[config.mk]
export PLATFORM = ihp-sg13g2
export DESIGN_NAME = svc_rv_sram_arbiter
export DESIGN_NICKNAME = d
export VERILOG_FILES = /design/src/rtl/svc_rv_sram_arb_pkg.sv /design/src/rtl/svc_rr_arbiter.sv /design/src/rtl/svc_rv_sram_arbiter.sv
export SDC_FILE = /design/constraint.sdc
export NUM_CORES = 1
export LEC_CHECK = 0
export BUFFER_PORTS_ARGS = -buffer_cell sg13g2_buf_2
export CAP_MARGIN = 5
export CORE_MARGIN = 24
export CORE_UTILIZATION = 38
export CTS_CLUSTER_SIZE = 6
export DETAILED_ROUTE_END_ITERATION = 6
export HOLD_SLACK_MARGIN = 0.1
export PLACE_DENSITY = 0.82
export SYNTH_ARGS = -nofsm -noshare
export SYNTH_HDL_FRONTEND = slang
export SYNTH_SLANG_ARGS = --single-unit
export TNS_END_PERCENT = 5
[constraint.sdc]
create_clock -name clk -period 2.1 [get_ports clk]
set_clock_uncertainty 0.2 [all_clocks]
set_input_delay 0.42 -clock clk [delete_from_list [all_inputs] [get_ports clk]]
set_output_delay 0.42 -clock clk [all_outputs]
set_load 0.005 [all_outputs]
[src/rtl/svc_rv_sram_arb_pkg.sv]
// Shared types and helpers for the round-robin SRAM arbiter.
package svc_rv_sram_arb_pkg;

  localparam int unsigned MAX_M = 8;

  typedef logic [2:0] m_id_t;

  function automatic m_id_t rr_next(input m_id_t ptr, input int unsigned n);
    int unsigned nxt;
    nxt = 32'(ptr) + 32'd1;
    if (nxt >= n) nxt = 0;
    return m_id_t'(nxt);
  endfunction

endpackage

[src/rtl/svc_rr_arbiter.sv]
// Round-robin arbiter: one-hot grant searching upward from the priority pointer,
// which advances past the granted requester on accept.
module svc_rr_arbiter
  import svc_rv_sram_arb_pkg::*;
#(
  parameter int unsigned N = 2
) (
  input  logic         clk,
  input  logic         rst,
  input  logic [N-1:0] req,
  input  logic         accept,
  output logic [N-1:0] grant,
  output m_id_t        grant_id
);

  m_id_t pri_ptr_q;
  logic  found;

  // First pass covers [pri_ptr, N), second pass wraps to [0, pri_ptr).
  always_comb begin
    grant    = '0;
    grant_id = '0;
    found    = 1'b0;
    for (int i = 0; i < int'(N); i++) begin
      if (!found && req[i] && (m_id_t'(i) >= pri_ptr_q)) begin
        found    = 1'b1;
        grant[i] = 1'b1;
        grant_id = m_id_t'(i);
      end
    end
    for (int i = 0; i < int'(N); i++) begin
      if (!found && req[i]) begin
        found    = 1'b1;
        grant[i] = 1'b1;
        grant_id = m_id_t'(i);
      end
    end
  end

  always_ff @(posedge clk) begin
    if (rst) begin
      pri_ptr_q <= '0;
    end else if (accept) begin
      pri_ptr_q <= rr_next(grant_id, N);
    end
  end

endmodule

[src/rtl/svc_rv_sram_arbiter.sv]
// Shares one SRAM port (registered read, strobed write) between NUM_M requesters.
// Optional per-requester wait counters: define SVC_RV_SRAM_ARB_STATS_EN.
module svc_rv_sram_arbiter
  import svc_rv_sram_arb_pkg::*;
#(
  parameter int unsigned NUM_M = 2,
  parameter int unsigned AW    = 32,
  parameter int unsigned DW    = 32
) (
  input  logic                  clk,
  input  logic                  rst,
  input  logic [NUM_M-1:0]      m_valid,
  output logic [NUM_M-1:0]      m_ready,
  input  logic [NUM_M-1:0]      m_write,
  input  logic [NUM_M*AW-1:0]   m_addr,
  input  logic [NUM_M*DW-1:0]   m_wdata,
  input  logic [NUM_M*DW/8-1:0] m_wstrb,
  output logic [NUM_M-1:0]      m_rvalid,
  output logic [DW-1:0]         m_rdata,
  output logic [AW-1:0]         sram_rd_addr,
  input  logic [DW-1:0]         sram_rd_data,
  output logic                  sram_wr_en,
  output logic [AW-1:0]         sram_wr_addr,
  output logic [DW-1:0]         sram_wr_data,
  output logic [DW/8-1:0]       sram_wr_strb,
  output logic [NUM_M*32-1:0]   stat_wait
);

  localparam int unsigned SW = DW / 8;

  logic [NUM_M-1:0] req;
  logic [NUM_M-1:0] grant;
  m_id_t            grant_id;
  logic             accept;
  logic             acc_rd;
  logic             acc_wr;

  logic             sel_write;
  logic [AW-1:0]    sel_addr;
  logic [DW-1:0]    sel_wdata;
  logic [SW-1:0]    sel_wstrb;

  logic             rd_pend_q;
  m_id_t            rd_owner_q;
  logic [AW-1:0]    rd_addr_q;
  logic             rvalid;

  // Reset masks requests so nothing is granted while rst is high.
  assign req = rst ? '0 : m_valid;

  svc_rr_arbiter #(
    .N (NUM_M)
  ) u_arb (
    .clk      (clk),
    .rst      (rst),
    .req      (req),
    .accept   (accept),
    .grant    (grant),
    .grant_id (grant_id)
  );

  assign m_ready = grant;
  assign accept  = |grant;

  always_comb begin
    sel_write = 1'b0;
    sel_addr  = '0;
    sel_wdata = '0;
    sel_wstrb = '0;
    for (int i = 0; i < int'(NUM_M); i++) begin
      if (grant[i]) begin
        sel_write = m_write[i];
        sel_addr  = m_addr[i*AW +: AW];
        sel_wdata = m_wdata[i*DW +: DW];
        sel_wstrb = m_wstrb[i*SW +: SW];
      end
    end
  end

  assign acc_rd = accept & ~sel_write;
  assign acc_wr = accept & sel_write;

  always_ff @(posedge clk) begin
    if (rst) begin
      rd_pend_q  <= 1'b0;
      rd_owner_q <= '0;
      rd_addr_q  <= '0;
    end else begin
      rd_pend_q <= acc_rd;
      if (acc_rd) begin
        rd_owner_q <= grant_id;
        rd_addr_q  <= sel_addr;
      end
    end
  end

  // Read address parks on the last read so the SRAM output stays quiet when idle.
  assign sram_rd_addr = rst ? '0 : (acc_rd ? sel_addr : rd_addr_q);
  assign sram_wr_en   = acc_wr;
  assign sram_wr_addr = sel_addr;
  assign sram_wr_data = sel_wdata;
  assign sram_wr_strb = sel_wstrb;

  // A read in flight when rst asserts is dropped.
  assign rvalid  = rd_pend_q & ~rst;
  assign m_rdata = rvalid ? sram_rd_data : '0;

  always_comb begin
    m_rvalid = '0;
    for (int i = 0; i < int'(NUM_M); i++) begin
      m_rvalid[i] = rvalid && (rd_owner_q == m_id_t'(i));
    end
  end

`ifdef SVC_RV_SRAM_ARB_STATS_EN
  for (genvar i = 0; i < int'(NUM_M); i++) begin : g_stat
    logic [31:0] wait_q;
    always_ff @(posedge clk) begin
      if (rst) begin
        wait_q <= '0;
      end else if (m_valid[i] && !m_ready[i] && (wait_q != '1)) begin
        wait_q <= wait_q + 32'd1;
      end
    end
    assign stat_wait[i*32 +: 32] = wait_q;
  end
`else
  assign stat_wait = '0;
`endif

endmodule

# ---- Yosys cells after proc, flatten, opt, wreduce, memory -nomap -nowiden
# Cells that the tools add are included.
# Widths: inputs -> output; s select.
dict set report classes {
  n_mux 22
  div 0
  n_lt_le_gt_ge 3
  n_eq_ne 1
  n_shift 0
  n_reduce_logical 12
  mul 0
  bitwise_logic 5
  addsub 1
}
# operator count
set ops {}
lappend ops {{$mux 32} 7}
lappend ops {{$ge 32x2->1 const B} 1}
lappend ops {{$mux 1} 11}
lappend ops {{$mux 4} 2}
lappend ops {{$logic_and 1x1->1} 7}
lappend ops {{$ge 1x3->1 const A} 2}
lappend ops {{$and 1x1->1} 3}
lappend ops {{$eq 3x1->1 const B} 1}
lappend ops {{$logic_not 1->1} 3}
lappend ops {{$logic_not 3->1} 1}
lappend ops {{$mux 3} 1}
lappend ops {{$add 1x1->2 const B} 1}
lappend ops {{$mux 2} 1}
lappend ops {{$not 1->1} 2}
lappend ops {{$reduce_or 2->1} 1}
dict set report word_totals {
  regBits 39
  output_inout_bits 201
  mem_bits_rw 0
  romBits 0
  memories 0
  latchBits 0
  word_cells 48
}

# ---- Depth between registers and ports, before layout
# Gate-level depths: netlist (run 1).
dict set report depth {
  ltp_word 18
  ltp_mapped 9
  mapped_depth_nobuf 4
}

# ---- By module
# Synthesis (run 1) repeated with hierarchy kept, for this count alone.
dict set report hier_totals {
  hier_cells 421
  area_unflattened_um2 5228.3
}
# module area_each_um2 n_inst cells_each
set by_module_without_submodules {}
lappend by_module_without_submodules {svc_rv_sram_arbiter 5075.9 1 407}
lappend by_module_without_submodules {svc_rr_arbiter 152.4 1 14}

# ---- Worst setup path before layout (run 1)
# OpenSTA, ideal clock, no wires.
dict set report synth_timing {
  path_kind {input -> output}
  start {input m_valid[0]}
  end {output sram_rd_addr[10]}
  path_buffers 5
  t_arrival_ps 1247
  slack_ps 233
  path_stages 9
  path_cell_list {buf_4 > nand2b_2 > buf_8 > nand3b_1 > buf_1 > o21ai_1 > buf_8 > buf_16 > mux2_1}
}
dict set report synth_via {
  elab_chain_len 18
}
# item line
set synth_rtl {}
lappend synth_rtl {{start: declaration} svc_rv_sram_arbiter.sv:12} ;# input logic [NUM_M-1:0] m_valid,
lappend synth_rtl {{$mux 2 (*)} svc_rv_sram_arbiter.sv:49} ;# assign req = rst ? '0 : m_valid;
lappend synth_rtl {{$logic_and 1x1->1} svc_rr_arbiter.sv:25} ;# if (!found && req[i] && (m_id_t'(i) >= pri_ptr_q)) begin
lappend synth_rtl {{$mux 1} svc_rr_arbiter.sv:25}
lappend synth_rtl {{$logic_not 1->1} svc_rr_arbiter.sv:25}
lappend synth_rtl {{$logic_and 1x1->1 (2 in a row)} svc_rr_arbiter.sv:25}
lappend synth_rtl {{$mux 1} svc_rr_arbiter.sv:25}
lappend synth_rtl {{$logic_not 1->1} svc_rr_arbiter.sv:32} ;# if (!found && req[i]) begin
lappend synth_rtl {{$logic_and 1x1->1} svc_rr_arbiter.sv:32}
lappend synth_rtl {{$mux 1} svc_rr_arbiter.sv:32}
lappend synth_rtl {{$logic_not 1->1} svc_rr_arbiter.sv:32}
lappend synth_rtl {{$logic_and 1x1->1} svc_rr_arbiter.sv:32}
lappend synth_rtl {{$mux 1} svc_rr_arbiter.sv:32}
lappend synth_rtl {{$mux 1} svc_rv_sram_arbiter.sv:71} ;# if (grant[i]) begin
lappend synth_rtl {{$not 1->1} svc_rv_sram_arbiter.sv:80} ;# assign acc_rd = accept & ~sel_write;
lappend synth_rtl {{$and 1x1->1} svc_rv_sram_arbiter.sv:80}
lappend synth_rtl {{$mux 32 (*) (2 in a row)} -}
lappend synth_rtl {{end: declaration} svc_rv_sram_arbiter.sv:20} ;# output logic [AW-1:0] sram_rd_addr,
# Mark *: on every way between the ends. The rest lies on a longest branch, timed or not.

# ---- Worst setup path in the final report (run 1)
dict set report layout_timing {
  start {input rst}
  end {output sram_rd_addr[7]}
}
dict set report layout_via {
  elab_chain_len 18
}
# item line
set layout_rtl {}
lappend layout_rtl {{start: declaration} svc_rv_sram_arbiter.sv:11} ;# input logic rst,
lappend layout_rtl {{$mux 2} svc_rv_sram_arbiter.sv:49}
lappend layout_rtl {{$logic_and 1x1->1} svc_rr_arbiter.sv:25}
lappend layout_rtl {{$mux 1} svc_rr_arbiter.sv:25}
lappend layout_rtl {{$logic_not 1->1} svc_rr_arbiter.sv:25}
lappend layout_rtl {{$logic_and 1x1->1 (2 in a row)} svc_rr_arbiter.sv:25}
lappend layout_rtl {{$mux 1} svc_rr_arbiter.sv:25}
lappend layout_rtl {{$logic_not 1->1} svc_rr_arbiter.sv:32}
lappend layout_rtl {{$logic_and 1x1->1} svc_rr_arbiter.sv:32}
lappend layout_rtl {{$mux 1} svc_rr_arbiter.sv:32}
lappend layout_rtl {{$logic_not 1->1} svc_rr_arbiter.sv:32}
lappend layout_rtl {{$logic_and 1x1->1} svc_rr_arbiter.sv:32}
lappend layout_rtl {{$mux 1} svc_rr_arbiter.sv:32}
lappend layout_rtl {{$mux 1} svc_rv_sram_arbiter.sv:71}
lappend layout_rtl {{$not 1->1} svc_rv_sram_arbiter.sv:80}
lappend layout_rtl {{$and 1x1->1} svc_rv_sram_arbiter.sv:80}
lappend layout_rtl {{$mux 32} -}
lappend layout_rtl {{$mux 32 (*)} -}
# Marked as above.

==> results of run 1 <==
Yosys cell counts:
cell / count
nand3_1: 64
nor3_1: 2
mux2_1: 32
tielo: 1
and2_1: 34
o21ai_1: 39
buf_16: 3
nor2_1: 1
nand2_1: 38
buf_1: 95
inv_1: 39
nand3b_1: 1
buf_8: 2
nand2b_2: 1
buf_2: 3
nand2b_1: 2
a21oi_1: 32
nor2b_1: 34
dfrbpq_1: 35
tiehi: 1
buf_4: 1
or4_1: 1
metrics by stage:
step / hold slack, ps / setup TNS, ps / util [%]
after detailed placement: 109 / 0 / 61.5
final: 117 / 0 / 63.5
after global routing: 148 / -39.2 / 63.5
after floorplan: 86.9 / 0 / -
after CTS: 123 / 0 / 62.6
after global placement: 99.2 / 0 / 61.5
layout make-up:
cell class | count | area [sq um] | share of cell area [%]
Clock buffer | 9 | 131 | 1.44
Clock inverter | 5 | 27.2 | 0.301
Inverter | 39 | 212 | 2.35
Multi-Input combinational cell | 281 | 2790 | 30.9
Sequential cell | 35 | 1720 | 19.0
Tie cell | 99 | 719 | 7.95
Timing Repair Buffer | 378 | 3440 | 38.1
power by group:
group | internal, mW | switching, mW | total, mW
clock network | 0.165 | 0.184 | 0.349
registers | 0.938 | 0.00602 | 0.944
logic | 0.252 | 0.237 | 0.489
total | 1.35 | 0.428 | 1.78
worst max-delay path: cells and delay by family:
| family | cells | cell delay, ps |
|---|---|---|
| buf+inv | 4 | 440 |
| simple gates | 1 | 140 |
| mux | 1 | 180 |
| compound gates | 1 | 220 |
flip-flops by register name (all words and copies together), names as in the netlist:
signal,count
rd_addr_q,32
rd_owner_q,1
rd_pend_q,1
u_arb.pri_ptr_q,1
worst max-delay path by stage:
stage	start	to	slack (ps)	depth (start not counted)
6_report	rst	sram_rd_addr[7]	80	7
3_5_place_dp	m_valid[1]	sram_rd_addr[25]	30	8
3_3_place_gp	m_valid[1]	sram_rd_addr[31]	100	8
2_1_floorplan	m_valid[0]	sram_rd_addr[10]	230	9
5_1_grt	u_arb.pri_ptr_q[0]	sram_rd_addr[12]	-10	7
4_1_cts	u_arb.pri_ptr_q[0]	sram_rd_addr[31]	4	7
cell usage in the layout, fill, tap and decap left out:
| cell type | n |
|---|---|
| buf_4 | 10 |
| nand2b_1 | 2 |
| nand2b_2 | 1 |
| tielo | 64 |
| nand2_1 | 38 |
| buf_1 | 47 |
| or4_1 | 1 |
| dfrbpq_1 | 34 |
| buf_16 | 1 |
| nor2b_1 | 34 |
| a21oi_1 | 30 |
| buf_2 | 325 |
| nand3_1 | 64 |
| inv_1 | 44 |
| nand3b_1 | 1 |
| mux2_1 | 32 |
| buf_8 | 4 |
| and2_1 | 34 |
| dfrbpq_2 | 1 |
| a21oi_2 | 2 |
| nor2_1 | 1 |
| o21ai_1 | 39 |
| nor3_1 | 2 |
| tiehi | 35 |
what timing repair did:
| item | in CTS | in global routing |
|---|---|---|
| endpoints found under the setup margin | 0 | 46 |
| gates resized for setup | 0 | 19 |
| setup buffers | 0 | 5 |
per-layer routing:
metal | global-route usage [%] | vias up
Metal5 | 0 | -
Metal4 | 0 | 2
Metal3 | 17.6 | 132
Metal2 | 28.8 | 1930
Metal1 | - | 2120
logic make-up (layout without fill, tap and decap cells):
logic type / Yosys count / after routing / share of synthesized area, %
DFF: 35 / 35 / 30.4
AOI/OAI and AO/OA: 71 / 71 / 11.4
buffers and inverters: 143 / 431 / 20.0
and+or+nand+nor: 178 / 178 / 27.6
other: 2 / 99 / 0.257
muxes: 32 / 32 / 10.3
==> impl_results.md, run 1 <==
* Detail-routed via count per cell at 4.95
* Remaining routing DRC violations at 0
* Die Y-Extent at 170 um
* Final Instance Area at 9040 sq um
* Capture endpoint of the worst hold path: rd_owner_q[0]
* Status: finished clean
* Most prevalent standard cell on the critical path: buf_2
* Layout cell share with drive strength beyond 1 at 40.7%
* Number of nets with antenna violations after detailed routing at 0
* Total overflow reported by the global router at 0
* Share of the synthesized area in the top cell type at a little under a third
* Count of unique library cells instantiated by Yosys at 22
* Routed length on Metal2 at 13.5 mm
* Synthesis warning total at 1
* Initial antenna violation count at 0
* Tightest slew margin relative to the limit at just over 90%
* Critical path class: input port to output pin
* Critical Path Source Type: input port
* Per-cell routed wire length at 30.4 um
* Unrepaired setup endpoints after global routing: true
* Clock Sinks at 35
* Die ar. at 28,800 sq um
* Data arrival at the endpoint of the critical path at approximately 1400 ps
* Number of global-route vias before repair at 4,115
* Required time of the worst setup path at between 1000 and 1500 ps
* Post-placement cell count at 827
* Crit-path max cell delay at 220 ps
* Maximum capacitance violations at 0
* IR Drop Worst-Case VDD at between 0.003 and 0.004 V
* Global-route wire length before repair at 35.0 mm
* Count of input and output buffers at 310
* Maximum clock rate at 0.495 GHz
* Initial core utilization at 39.6%
* First-pass detailed-route iteration total at 5
* Top cells by area in the synthesized netlist: dfrbpq_1 (30%), buf_1 (12%), mux2_1 (10%)
* Final setup vio count at 0
* Total clock buffers created by CTS at 9
* HPWL after detailed placement at 23.1 mm
* TritonCTS clock tree: done
* Diodes inserted at 0
* Sequential area share after synthesis at 30.4%
* Total number of tap cells at 0
* R2r endpoint: rd_addr_q[31]
* Number of cells on the worst hold path at 2
* Number of placement rows at 31
* PnR Total Power at 1.78 mW
* Maximum clock insertion buffer count at 2
* Register-to-Register Setup Slack at 660 ps
* Synthesized area at 5640 sq um
* Highest metal layer with signal wires: Metal5
* Final Hold Fails at 0
* Start point of the worst min-delay path: rd_owner_q[0]
* DRC marker count from the first detailed-route iteration at 251
* Period utilisation layout at 96.1%
* Path category of the worst min-delay check: flip-flop to flip-flop
* Post-Route WL at 25.7 mm
* Layout filler cell count at 818
* Cts-stage hold buffer count at 0
* Root Driver: buf_4
* Horizontal die dimension at 170 um
* Crit path time final at approximately 2000 ps
* Transition at the pin with the smallest max-transition slack at 214 ps
* Final weighted congestion in routability-driven placement at 0.684
* Crit-path cells: buf_2, nand3b_1, o21ai_1, buf_8, buf_1, mux2_1, buf_2
* Net count, final at 1,017
* Non-filler cells, final at 846
* Via Count at 4,184
* Cell at the slowest stage of the critical path: o21ai_1
* Clock slew at the register clock pins of the worst setup and hold paths at 50 ps
* Max-slew violations at 0
* Placeable core area at between 10,000 and 15,000 sq um
* Total cell area at the placement stage at 8750 sq um
* Largest net degree at the start of global routing at 9
* #FFs+latches synth at 35
* Leakage component of the power at 376 nW
* Biggest fanout along the worst timing path at 8
* Syn Inst Count at 461
* Final setup slack of the worst path at 81.8 ps
* Number of max-fanout violations in the final report at 0
* Pre-CTS WS at 33.4 ps
* Overall Global Routing Usage at 11.3%
* Skew-Pair Late Insertion Delay at between 200 and 250 ps
* P&R area growth vs syn at 60.4%
* Max H-tree Level at 3
* Top Ports at ~380
* Critical Path Sink Type: output pin
* Wire length on Metal4 at ~720 um
* Library cell with the largest summed area after synthesis: dfrbpq_1
* Detailed-routed wire length on Metal3 at between 10 and 15 mm
* Reg2Reg Launch Point: u_arb.pri_ptr_q[0]
* Pwr per Cell Area at 197 nW/um^2
* R2R cell count at 7
* Synthesized area divided by synthesized cell count at 12.2 sq um
(Power assumes the default switching activity.)
==> inputs of run 2 (changes only) <==
--- a/config.mk
+++ b/config.mk
@@ -5,14 +5,14 @@
 export SDC_FILE = /design/constraint.sdc
 export NUM_CORES = 1
 export LEC_CHECK = 0
-export BUFFER_PORTS_ARGS = -buffer_cell sg13g2_buf_2
 export CAP_MARGIN = 5
 export CORE_MARGIN = 24
-export CORE_UTILIZATION = 38
+export CORE_UTILIZATION = 65
 export CTS_CLUSTER_SIZE = 6
 export DETAILED_ROUTE_END_ITERATION = 6
+export DONT_BUFFER_PORTS = 1
 export HOLD_SLACK_MARGIN = 0.1
-export PLACE_DENSITY = 0.82
+export PLACE_DENSITY = 0.83
 export SYNTH_ARGS = -nofsm -noshare
 export SYNTH_HDL_FRONTEND = slang
 export SYNTH_SLANG_ARGS = --single-unit
==> impl_results.md, run 2 (synthesized netlist as in run 1, its figures left out) <==
* Die ar. at 19,900 sq um (was 28,800 sq um)
* Transition at the pin with the smallest max-transition slack at 318 ps (was 214 ps)
* Cell at the slowest stage of the critical path: mux2_1 (was o21ai_1)
* TritonCTS clock tree: done (unchanged)
* Required time of the worst setup path at 1480 ps (about the same)
* R2r endpoint: rd_addr_q[8] (was rd_addr_q[31])
* Crit-path max cell delay at 220 ps (about the same)
* Post-CTS Setup Bufs at 0 (unchanged)
* Detail-routed via count per cell at 5.85 (was 4.95)
* Final Hold Fails at 0 (unchanged)
* HPWL after detailed placement at 18.7 mm (was 23.1 mm)
* Largest net degree at the start of global routing at 71 (was 9)
* Most prevalent standard cell on the critical path: buf_2 (unchanged)
* Path category of the worst min-delay check: input port to flip-flop (was flip-flop to flip-flop)
* DRC marker count from the first detailed-route iteration at 278 (was 251)
* Buffering stage count on the worst path with inverters included at 2 (was 4)
* Total clock buffers created by CTS at 9 (unchanged)
* Total number of tap cells at 0 (unchanged)
* Area of the multi-input gates at 2780 sq um (was 2790 sq um)
* Net count, final at 688 (was 1,017)
* Biggest fanout along the worst timing path at 8 (unchanged)
* Status: finished clean (unchanged)
* Hold Worst Slack at 75.3 ps (was 117 ps)
* Seq. cell area at 1710 sq um (was 1720 sq um)
* Leakage component of the power at 157 nW (was 376 nW)
* Total cell area at the placement stage at 5830 sq um (was 8750 sq um)
* Max H-tree Level at 3 (unchanged)
* Register ranked first by flip-flop count: rd_addr_q (unchanged)
* Placeable core area at 8100 sq um (was 14,200 sq um)
* Layout cell share with drive strength beyond 1 at 4.26% (was 40.7%)
* Final weighted congestion in routability-driven placement at 0.776 (was 0.684)
* Data arrival at the endpoint of the critical path at 1340 ps (was 1400 ps)
* Number of placement rows at 23 (was 31)
* Start point of the worst min-delay path: rst (was rd_owner_q[0])
* Period utilisation layout at 93.5% (was 96.1%)
* Clock Sinks at 35 (unchanged)
* Clock slew at the register clock pins of the worst setup and hold paths at 40 ps (was 50 ps)
* Critical path class: flip-flop to output pin (was input port to output pin)
* Number of global-route vias before repair at 2,810 (was 4,115)
* R2R cell count at 6 (was 7)
* Max-slew violations at 0 (unchanged)
* P&R area growth vs syn at 6.31% (was 60.4%)
* Detailed-routed wire length on Metal3 at 9.44 mm (was 11.4 mm)
* Register-to-Register Setup Slack at 650 ps (was 660 ps)
* Tightest slew margin relative to the limit at 87.3% (was 91.5%)
* Horizontal die dimension at 141 um (was 170 um)
* Capture endpoint of the worst hold path: u_arb.pri_ptr_q[0] (was rd_owner_q[0])
* Top Ports at 375 (unchanged)
* Initial core utilization at 69.7% (was 39.6%)
* Final Instance Area at 5990 sq um (was 9040 sq um)
* Total overflow reported by the global router at 0 (unchanged)
* Per-cell routed wire length at 40.1 um (was 30.4 um)
* Global-route wire length before repair at 26.7 mm (was 35.0 mm)
* Final setup TNS at 0 ps (unchanged)
* Root Driver: buf_4 (unchanged)
* Number of nets with antenna violations after detailed routing at 0 (unchanged)
* Maximum clock rate at 0.509 GHz (was 0.495 GHz)
* Crit path time final at 1960 ps (was 2020 ps)
* Maximum clock insertion buffer count at 2 (unchanged)
* Initial antenna violation count at 0 (unchanged)
* Final setup vio count at 0 (unchanged)
* Count of input and output buffers at 0 (was 310)
* Post-Route WL at 20.7 mm (was 25.7 mm)
* Layout filler cell count at 390 (was 818)
* Maximum capacitance violations at 0 (unchanged)
* Routed length on Metal2 at 10.5 mm (was 13.5 mm)
* Skew-Pair Late Insertion Delay at 210 ps (was 230 ps)
* Wire length on Metal4 at 732 um (was 719 um)
* Diodes inserted at 0 (unchanged)
* IR Drop Worst-Case VDD at 0.00206 V (was 0.00324 V)
* Pwr per Cell Area at 254 nW/um^2 (was 197 nW/um^2)
* Number of cells on the worst hold path at 1 (was 2)
* Critical Path Source Type: flip-flop (was input port)
* Kind of cell adding the most delay to the critical path: buffers and inverters (unchanged)
* Remaining routing DRC violations at 0 (unchanged)
* Unrepaired setup endpoints after global routing: true (unchanged)
* Critical Path Sink Type: output pin (unchanged)
* Number of max-fanout violations in the final report at 0 (unchanged)
* PnR Total Power at 1.52 mW (was 1.78 mW)
* Reg2Reg Launch Point: u_arb.pri_ptr_q[0] (unchanged)
* Most frequent cells in the layout: nand3_1 (64), tielo (64), inv_1 (44), o21ai_1 (39), nand2_1 (38) (was buf_2 (325), nand3_1 (64), tielo (64), buf_1 (47), inv_1 (44))
* Overall Global Routing Usage at 13.0% (was 11.3%)
* Number of flip-flops under the largest register name at 32 (unchanged)
* Crit-path cells: nand2b_2, nand3b_1, o21ai_1, buf_2, buf_2, mux2_1 (was buf_2, nand3b_1, o21ai_1, buf_8, buf_1, mux2_1, buf_2)
* Via Count at 3,022 (was 4,184)
* First-pass detailed-route iteration total at 4 (was 5)
* Die Y-Extent at 141 um (was 170 um)
-- run 2: changes by cell type in the layout (fill, tap and decap cells not counted), sizes merged --
cell,change
buf,-329
-- run 2: cell type report --
type	count	area share, %
Tie cell	99	12.0
Inverter	39	3.54
Sequential cell	35	28.6
Timing Repair Buffer	49	6.81
Clock inverter	5	0.454
Multi-Input combinational cell	281	46.4
Clock buffer	9	2.18
-- run 2: worst max path at each step --
| stage | startpoint | end | slack [ps] | cells after the start |
|---|---|---|---|---|
| 2_1_floorplan | m_valid[0] | sram_rd_addr[10] | 230 | 9 |
| 3_3_place_gp | m_valid[1] | sram_rd_addr[21] | 200 | 6 |
| 3_5_place_dp | m_valid[0] | sram_rd_addr[19] | 160 | 6 |
| 4_1_cts | u_arb.pri_ptr_q[0] | sram_rd_addr[19] | 80 | 6 |
| 5_1_grt | u_arb.pri_ptr_q[0] | sram_rd_addr[8] | -6 | 6 |
| 6_report | u_arb.pri_ptr_q[0] | sram_rd_addr[8] | 140 | 6 |
-- run 2: per-stage QoR --
stage	std cells	utilization [%]	setup WS, ps
4_1_cts	517	74.0	84.9
2_1_floorplan	558	-	233
3_3_place_gp	503	72.0	204
6_report	517	74.0	137
3_5_place_dp	503	72.0	156
5_1_grt	517	74.0	-6.22
-- run 2: what timing repair did --
action | in CTS | in global routing
setup endpoints to repair | 0 | 18
resized for setup | 0 | 2
hold endpoints to repair | 0 | 0
hold buffers | 0 | 0
-- run 2: metal layers --
layer	share of wire, %	global-route usage [%]	vias to the layer above
Metal1	-	-	1458
Metal2	51	32.9	1460
Metal3	46	20.1	100
Metal4	3.5	0.678	4
Metal5	0.16	0	-
-- run 2: report_power, final --
group / switching, mW / internal [mW] / total (mW)
clock: 0.155 / 0.164 / 0.320
sequential: 0.00492 / 0.939 / 0.944
combinational: 0.161 / 0.0964 / 0.257
==> inputs of run 3 (changes only) <==
--- a/config.mk
+++ b/config.mk
@@ -7,12 +7,14 @@
 export LEC_CHECK = 0
 export CAP_MARGIN = 5
 export CORE_MARGIN = 24
-export CORE_UTILIZATION = 65
+export CORE_UTILIZATION = 66
+export CTS_BUF_LIST = sg13g2_buf_8
 export CTS_CLUSTER_SIZE = 6
 export DETAILED_ROUTE_END_ITERATION = 6
 export DONT_BUFFER_PORTS = 1
 export HOLD_SLACK_MARGIN = 0.1
-export PLACE_DENSITY = 0.83
+export PLACE_DENSITY = 0.84
+export SLEW_MARGIN = 5
 export SYNTH_ARGS = -nofsm -noshare
 export SYNTH_HDL_FRONTEND = slang
 export SYNTH_SLANG_ARGS = --single-unit
==> impl_results.md, run 3 (synthesized netlist as in run 1, its figures left out) <==
* Data arrival at the endpoint of the critical path at 1330 ps (was 1340 ps)
* Crit-path max cell delay at 230 ps (was 220 ps)
* Buffering stage count on the worst path with inverters included at 2 (unchanged)
* Initial antenna violation count at 0 (unchanged)
* Placeable core area at 8010 sq um (was 8100 sq um)
* TritonCTS clock tree: done (unchanged)
* Number of max-fanout violations in the final report at 0 (unchanged)
* Post-cts resize count at 0 (unchanged)
* Total overflow reported by the global router at 0 (unchanged)
* Maximum clock rate at 0.513 GHz (was 0.509 GHz)
* Number of nets with antenna violations after detailed routing at 0 (unchanged)
* Global-route wire length before repair at 27.6 mm (was 26.7 mm)
* Critical Path Sink Type: output pin (unchanged)
* Remaining routing DRC violations at 0 (unchanged)
* Total number of tap cells at 0 (unchanged)
* Status: finished clean (unchanged)
* Required time of the worst setup path at 1480 ps (about the same)
* Max-slew violations at 0 (unchanged)
* Clock Sinks at 35 (unchanged)
* Reg2Reg Launch Point: u_arb.pri_ptr_q[0] (unchanged)
* DRC marker count from the first detailed-route iteration at 263 (was 278)
* Capture endpoint of the worst hold path: rd_owner_q[0] (was u_arb.pri_ptr_q[0])
* Via Count at 3,096 (was 3,022)
* Biggest fanout along the worst timing path at 8 (unchanged)
* Die Y-Extent at 140 um (was 141 um)
* Number of placement rows at 23 (unchanged)
* Kind of cell adding the most delay to the critical path: buffers and inverters (unchanged)
* First-pass detailed-route iteration total at 4 (unchanged)
* Unrepaired setup endpoints after global routing: false (was true)
* Net count, final at 695 (was 688)
* Seq. cell area at 1710 sq um (unchanged)
* Area of the multi-input gates at 2780 sq um (unchanged)
* Horizontal die dimension at 140 um (was 141 um)
* Final setup vio count at 0 (unchanged)
* Transition at the pin with the smallest max-transition slack at 220 ps (was 318 ps)
* Register ranked first by flip-flop count: rd_addr_q (unchanged)
* Number of cells on the worst hold path at 2 (was 1)
* Number of flip-flops under the largest register name at 32 (unchanged)
* Start point of the worst min-delay path: rd_owner_q[0] (was rst)
* Crit-path cells: nand2b_2, nand3b_1, o21ai_1, buf_1, buf_2, mux2_1 (was nand2b_2, nand3b_1, o21ai_1, buf_2, buf_2, mux2_1)
* Post-CTS Setup Bufs at 0 (unchanged)
* R2R cell count at 6 (unchanged)
* Maximum capacitance violations at 0 (unchanged)
* Crit path time final at 1950 ps (was 1960 ps)
* Period utilisation layout at 92.9% (was 93.5%)
* Cell at the slowest stage of the critical path: mux2_1 (unchanged)
* Detail-routed via count per cell at 5.91 (was 5.85)
* Skew-Pair Late Insertion Delay at 170 ps (was 210 ps)
* Pwr per Cell Area at 281 nW/um^2 (was 254 nW/um^2)
* Final weighted congestion in routability-driven placement at 0.782 (was 0.776)
* Maximum clock insertion buffer count at 2 (unchanged)
* R2r endpoint: rd_addr_q[22] (was rd_addr_q[8])
* HPWL after detailed placement at 19.1 mm (was 18.7 mm)
* Overall Global Routing Usage at 13.7% (was 13.0%)
* P&R area growth vs syn at 8.24% (was 6.31%)
* Root Driver: buf_8 (was buf_4)
* Path category of the worst min-delay check: flip-flop to flip-flop (was input port to flip-flop)
* Die ar. at 19,700 sq um (was 19,900 sq um)
* Hold Worst Slack at 113 ps (was 75.3 ps)
* Largest net degree at the start of global routing at 71 (unchanged)
* Layout cell share with drive strength beyond 1 at 3.44% (was 4.26%)
* Number of global-route vias before repair at 2,941 (was 2,810)
* Top Ports at 375 (unchanged)
* Clock slew at the register clock pins of the worst setup and hold paths at 30 ps (was 40 ps)
* Initial core utilization at 70.4% (was 69.7%)
* Register-to-Register Setup Slack at 600 ps (was 650 ps)
* Critical path class: flip-flop to output pin (unchanged)
* Most frequent cells in the layout: nand3_1 (64), tielo (64), buf_1 (48), inv_1 (44), o21ai_1 (39) (was nand3_1 (64), tielo (64), inv_1 (44), o21ai_1 (39), nand2_1 (38))
* Count of input and output buffers at 0 (unchanged)
* Max H-tree Level at 3 (unchanged)
* Total clock buffers created by CTS at 9 (unchanged)
* Final Hold Fails at 0 (unchanged)
* Layout filler cell count at 402 (was 390)
* Diodes inserted at 0 (unchanged)
* Per-cell routed wire length at 40.9 um (was 40.1 um)
* Leakage component of the power at 142 nW (was 157 nW)
* Tightest slew margin relative to the limit at 91.2% (was 87.3%)
* Critical Path Source Type: flip-flop (unchanged)
* Cts-stage hold buffer count at 0 (unchanged)
* Post-Route WL at 21.4 mm (was 20.7 mm)
* IR Drop Worst-Case VDD at 0.00343 V (was 0.00206 V)
* Final setup TNS at 0 ps (unchanged)
-- run 3: worst reg2reg max path, stage by stage, from the launching register on --
cell	delay, ps
dfrbpq_1	200
nand2b_2	140
nand3b_1	110
o21ai_1	130
buf_1	170
buf_2	190
mux2_1	230
-- run 3: final cells by class --
| type | instances | area share (%) |
|---|---|---|
| clock buffers | 9 | 3.48 |
| clock inverters | 5 | 0.446 |
| inverters | 39 | 3.48 |
| multi-input cells | 281 | 45.6 |
| flip-flops and latches | 35 | 28.1 |
| tie cells | 99 | 11.8 |
| repair buffers | 56 | 7.13 |
-- run 3: how the worst max path moves through the flow --
stage | to | cells after the start | slack [ps] | from
CTS | sram_rd_addr[22] | 6 | 140 | u_arb.pri_ptr_q[0]
detailed placement | sram_rd_addr[28] | 6 | 160 | m_valid[1]
global route | sram_rd_addr[22] | 6 | 40 | u_arb.pri_ptr_q[0]
floorplan | sram_rd_addr[10] | 9 | 230 | m_valid[0]
finish | sram_rd_addr[22] | 6 | 150 | u_arb.pri_ptr_q[0]
global placement | sram_rd_addr[22] | 6 | 190 | m_valid[0]
-- run 3: power breakdown --
part	internal, mW	total, mW	switching (mW)
logic	0.0962	0.259	0.163
clock network	0.321	0.508	0.187
registers	0.942	0.947	0.00539
-- run 3: per-stage QoR --
| step | util (%) | instance area, sq um | setup slack (ps) | power [mW] | cells |
|---|---|---|---|---|---|
| finish | 76.2 | 6100 | 149 | 1.71 | 524 |
| global route | 76.2 | 6100 | 41.7 | 1.78 | 524 |
| CTS | 76.2 | 6100 | 138 | 1.71 | 524 |
| detailed placement | 73.2 | 5860 | 161 | 1.20 | 510 |
| global placement | 73.2 | 5860 | 190 | 1.19 | 510 |
| floorplan | - | 6340 | 233 | 1.19 | 558 |
-- run 3: layer usage --
| metal | track usage [%] | up-vias | routed length (um) |
|---|---|---|---|
| Metal5 | 0 | - | 12 |
| Metal4 | 1.20 | 2 | 1280 |
| Metal3 | 21.1 | 172 | 9760 |
| Metal2 | 34.0 | 1448 | 10400 |
| Metal1 | - | 1474 | - |
